File: config.mk
export PLATFORM = ihp-sg13g2
export DESIGN_NAME = par2ser
export DESIGN_NICKNAME = d
export VERILOG_FILES = /design/src/rtl/acc_pkg.sv /design/src/rtl/par2ser.sv
export SDC_FILE = /design/constraint.sdc
export NUM_CORES = 2
export LEC_CHECK = 0
export BUFFER_PORTS_ARGS = -buffer_cell sg13g2_buf_2
export CAP_MARGIN = 40
export CORE_AREA = 20 20 616 619
export DETAILED_ROUTE_END_ITERATION = 7
export DIE_AREA = 0 0 636 639
export PLACE_DENSITY = 0.72
export SLEW_MARGIN = 20
export SYNTH_ARGS = -nofsm -noshare
export SYNTH_HDL_FRONTEND = slang
export SYNTH_SLANG_ARGS = --single-unit
File: constraint.sdc
create_clock -name clk -period 2.15 [get_ports clk]
set_clock_uncertainty 0.15 [all_clocks]
set_input_delay 0.3225 -clock clk [delete_from_list [all_inputs] [get_ports clk]]
set_output_delay 0.3225 -clock clk [all_outputs]
set_load 0.01 [all_outputs]
File: src/rtl/acc_pkg.sv
// Shared accelerator row geometry, pointer-width helper and unloader state type.
package acc_pkg;

  // Default row geometry, common to the serial-to-parallel collector and the unloader
  localparam int unsigned DEF_DW = 32;
  localparam int unsigned DEF_DP = 56;

  // Index width for an n-entry row; never narrower than one bit
  function automatic int unsigned PTR_W(input int unsigned n);
    return (n < 2) ? 1 : $clog2(n);
  endfunction

  typedef enum logic {
    IDLE  = 1'b0,
    SHIFT = 1'b1
  } state_t;

endpackage

File: src/rtl/par2ser.sv
// Parallel-to-serial row unloader: takes one DP-element packed row and
// streams it out element 0 first, one DW-bit element per accepted beat.
module par2ser
  import acc_pkg::*;
#(
  parameter int unsigned DW = DEF_DW,
  parameter int unsigned DP = DEF_DP
) (
  input  logic                   clk,
  input  logic                   rst_n,
  input  logic                   clr,
  input  logic                   in_valid,
  output logic                   in_ready,
  input  logic [DW*DP-1:0]       data_i,
  output logic                   out_valid,
  input  logic                   out_ready,
  output logic [DW-1:0]          data_o,
  output logic [PTR_W(DP)-1:0]   out_idx,
  output logic                   out_last,
  output logic                   busy
);

  localparam int unsigned   PW       = PTR_W(DP);
  localparam logic [PW-1:0] LAST_IDX = PW'(DP - 1);

  state_t                   state;
  state_t                   state_nxt;
  logic [PW-1:0]            rd_ptr;
  logic [PW-1:0]            rd_ptr_nxt;
  logic [DP-1:0][DW-1:0]    row_q;
  logic                     at_last;
  logic                     beat;
  logic                     load;

  // Next-state, pointer update and handshake decode; abort beats load beats a beat
  always_comb begin
    state_nxt  = state;
    rd_ptr_nxt = rd_ptr;
    out_valid  = (state == SHIFT);
    busy       = (state == SHIFT);
    at_last    = out_valid && (rd_ptr == LAST_IDX);
    beat       = out_valid && out_ready;
    in_ready   = !clr && ((state == IDLE) || (at_last && out_ready));
    load       = in_valid && in_ready;

    if (clr) begin
      state_nxt  = IDLE;
      rd_ptr_nxt = '0;
    end else if (load) begin
      state_nxt  = SHIFT;
      rd_ptr_nxt = '0;
    end else if (beat) begin
      if (at_last) begin
        state_nxt  = IDLE;
        rd_ptr_nxt = '0;
      end else begin
        rd_ptr_nxt = rd_ptr + PW'(1);
      end
    end
  end

  // State, read pointer and row buffer registers
  always_ff @(posedge clk or negedge rst_n) begin
    if (!rst_n) begin
      state  <= IDLE;
      rd_ptr <= '0;
      row_q  <= '0;
    end else begin
      state  <= state_nxt;
      rd_ptr <= rd_ptr_nxt;
      if (load) begin
        row_q <= data_i;
      end
    end
  end

  // Element select from the held row; zero when nothing is presented
  always_comb begin
    data_o   = out_valid ? row_q[rd_ptr] : '0;
    out_idx  = rd_ptr;
    out_last = at_last;
  end

endmodule
==> results by group <==
Outcome
  – Status: finished with violations
  – Failing checks: fanout limit, setup timing

Route
  – Metal2 WL: about 310 mm
  – Iteration-0 DRC Markers: between 10000 and 15000
  – DR vias/cell: 7.58
  – Routed wl Metal3: around 250 mm
  – Max Used Layer: Metal5
  – Drt drc: 0
  – Metal4 wire length: 87.6 mm
  – Post-DRT Antenna Nets: 0
  – Total wire length: 658 mm
  – TritonRoute pass-1 iters: 5
  – Routed len/inst: 59.8 µm
  – Vias: ~83000

Synth
  – Most area-consuming cells after synthesis: dfrbpq_1 (56%), mux2_1 (22%), buf_16 (5.2%), mux4_1 (4.9%), o21ai_1 (2.6%)
  – Synth warnings: 1
  – Mux contribution to synthesized area: 0.272
  – XOR/XNOR Fraction of Synth Area: 0.000557
  – Largest family of logic cells by synthesized area: multiplexers
  – Post-Syn Nets: roughly 7700
  – Synth Register Bits: around 1800
  – Avg Cell Area, Syn: ~26 µm²
  – Number of distinct library cells after synthesis: 28
  – Post-synthesis simple-gate area fraction: 0.0388
  – Sequential area share after synthesis: 0.563
  – Yosys top cell area share: 0.563
  – Area leader, netlist: dfrbpq_1
  – Syn Inst Count: between 5000 and 6000
  – Post-synthesis compound-gate area fraction: 0.0534
  – Post-Synthesis Cell Area: approximately 0.16 mm²

Critical path
  – Worst path bufs/invs: 8
  – Setup Crit Path Kind: reg -> out
  – Critical Path RT: around 1.7 ns
  – Arrival time at the worst endpoint: approximately 2.6 ns
  – CP Launch Type: flop
  – CP Max Fanout: 8
  – CP most frequent cell: buf_4
  – CP peak stage delay: 0.37 ns
  – Worst path top cell family by delay: buffers and inverters
  – CP max stage cell: o21ai_1
  – Critical path, cell by cell: buf_16 -> buf_1 -> buf_8 -> and2_2 -> buf_4 -> buf_1 -> a221oi_1 -> buf_4 -> a221oi_1 -> o21ai_1 -> buf_4 -> buf_8
  – Crit. End Element: primary output

Power and ir drop
  – Switching share of power: 0.205
  – P_int: 85000 µW
  – Sequential group share of total power: 0.523
  – Cell Pwr Density: approximately 470 mW/mm²
  – Clk pwr share: 0.327
  – Comb pwr share: 0.150
  – Worst VDD drop: around 0.016 V
  – Tot Pwr: around 110000 µW
  – Pleak: about 11 µW
  – Sw Pwr: approximately 22000 µW

Clocking
  – Clock root cell: buf_16
  – Clock latency of the later-clocked register in the worst-skew pair: 0.47 ns
  – CTS tree: built
  – Clock slew at reported path FFs: 0.02 ns
  – CTS max path bufs: 4
  – H-tree depth: 6
  – Clock sinks: around 1800
  – CTS buffer count: between 300 and 400

STA
  – Hold Fails Final Rpt: 0
  – Unrepaired setup endpoints after global routing: yes
  – # setup viols final: 1332
  – Min Hold Slack: 0.162 ns
  – Max Slew Vio Count: 0
  – Final Critical Period: about 3.1 ns
  – Max-fanout violation count: 1
  – Slew headroom: 0.758
  – Worst setup margin: -0.950 ns
  – Worst-Margin Slew: approximately 0.61 ns
  – Final worst-path cycle share: 1.44
  – FMAX: between 300 and 400 MHz

GRT
  – Largest net degree at the start of global routing: 17
  – First-pass GRT wire length: around 850 mm
  – GR Util All Layers: 0.197
  – Initial antenna violation count: between 40 and 50
  – Gr ovfl total: 0
  – Number of global-route vias before repair: ~79000

Floorplan
  – Die width: 636 µm
  – Initial Util: 0.443
  – # rows: about 160
  – # Taps: 0
  – Die area: 0.406 mm²
  – Core area: roughly 0.35 mm²
  – Ports: about 1800
  – Die height: approximately 640 µm

Placement
  – Final HPWL DP: about 450 mm
  – Routability cong.: around 0.7
  – Placement Cell Area: around 0.18 mm²
  – Placed Cells: around 8800
  – Port Buffers: 1838

Final layout
  – Fraction of layout cells with a size suffix above 1: 0.284
  – Final Util: 0.643
  – FILL cells: 14000
  – Post-Layout Cell Count: 11000
  – Design area: roughly 0.23 mm²
  – P&R area growth vs syn: 45.3%
  – Final #Nets: around 13000

Job
  – Max-Cap Viols: 0

Hold path
  – Hold Crit Class: reg -> reg
[cells in the mapped netlist, drive strengths merged]
cell	n
xor2	5
nand2	33
dfrbpq	1799
o21ai	443
nand3	57
mux2	1924
nand2b	431
xnor2	1
nor2	42
a21oi	75
and3	30
or2	4
nand4	18
buf	485
a221oi	106
mux4	201
a21o	11
and2	7
inv	6
nor2b	43
nor3	3
a22oi	182
[cells by family (layout without fill, tap and decap cells)]
family | Yosys count | after routing
other | 0 | 29
multiplexers | 2125 | 2125
AO/OA/AOI/OAI | 817 | 817
buffers and inverters | 491 | 5560
AND/OR/NAND/NOR | 668 | 668
XOR/XNOR | 6 | 6
flip-flops | 1799 | 1799
[state kept, by name (all words and copies together), names as in the netlist]
signal / flops
out_idx: 6
row_q: 1792
busy: 1
[cell type report]
class                      count  area, µm²  area share
clock buffer                 338      15300      0.0674
multi-input combinational   3616      57200       0.252
inverter                       6       32.7    0.000144
antenna                       29        158    0.000694
timing repair buffer        5214      66500       0.292
clock inverter                 2       14.5   0.0000638
sequential                  1799      88100       0.388
[path summary, 6_finish.rpt]
| check | from | to | slack, ns | cells after the start |
|---|---|---|---|---|
| max | out_idx[0] | data_o[14] | -0.95 | 12 |
| min | row_q[176] | row_q[176] | 0.16 | 1 |
| max reg2reg | out_idx[0] | out_idx[1] | -0.29 | 13 |
| min reg2reg | row_q[176] | row_q[176] | 0.16 | 1 |
| max in group asynchronous | rst_n | row_q[428] | 0.49 | 9 |
| min in group asynchronous | rst_n | row_q[318] | 0.43 | 2 |
[metal layers]
| layer | GRT usage | vias up |
|---|---|---|
| Metal1 | - | 33600 |
| Metal5 | 0.00401 | - |
| Metal3 | 0.270 | 7385 |
| Metal4 | 0.0520 | 250 |
| Metal2 | 0.487 | 42100 |
[placed cells by master (no fill, tap or decap), types with 19 or more instances in the layout]
cell type	count
o21ai_1	443
nand2_1	24
dlygate4sd3_1	1797
nor2b_1	41
mux4_1	201
antennanp	29
mux2_2	19
buf_2	2140
mux2_1	1905
buf_4	216
a21oi_1	71
buf_16	385
nand2b_1	431
dfrbpq_1	1797
a221oi_1	106
nand3_1	57
nor2_1	42
buf_1	701
a22oi_1	182
buf_8	313
[through the flow]
step / TNS [ns] / setup slack (ns)
4_1_cts: -239.64 / -1.14
2_1_floorplan: 0 / 0.290
3_5_place_dp: -337.01 / -0.805
6_report: -132.86 / -0.950
3_3_place_gp: -241.19 / -0.665
5_1_grt: -393.19 / -1.26
[power by group through the flow]
| stage | clock, µW | combinational (µW) | sequential, µW |
|---|---|---|---|
| floorplan | 0 | 7620 | 54300 |
| global placement | 0 | 12200 | 55400 |
| detailed placement | 0 | 12400 | 55600 |
| CTS | 33700 | 14900 | 55300 |
| global route | 35600 | 16600 | 56200 |
| finish | 34900 | 16000 | 55900 |
[repair_timing]
action / in CTS / in global routing
setup buffers: 15 / 25
pin swaps: 95 / 86
setup endpoints to repair: 1774 / 1773
gates resized for setup: 232 / 202
hold buffers: 1797 / 0
hold endpoints to repair: 1802 / 0
No activity file was read; power rests on OpenSTA's default activity.
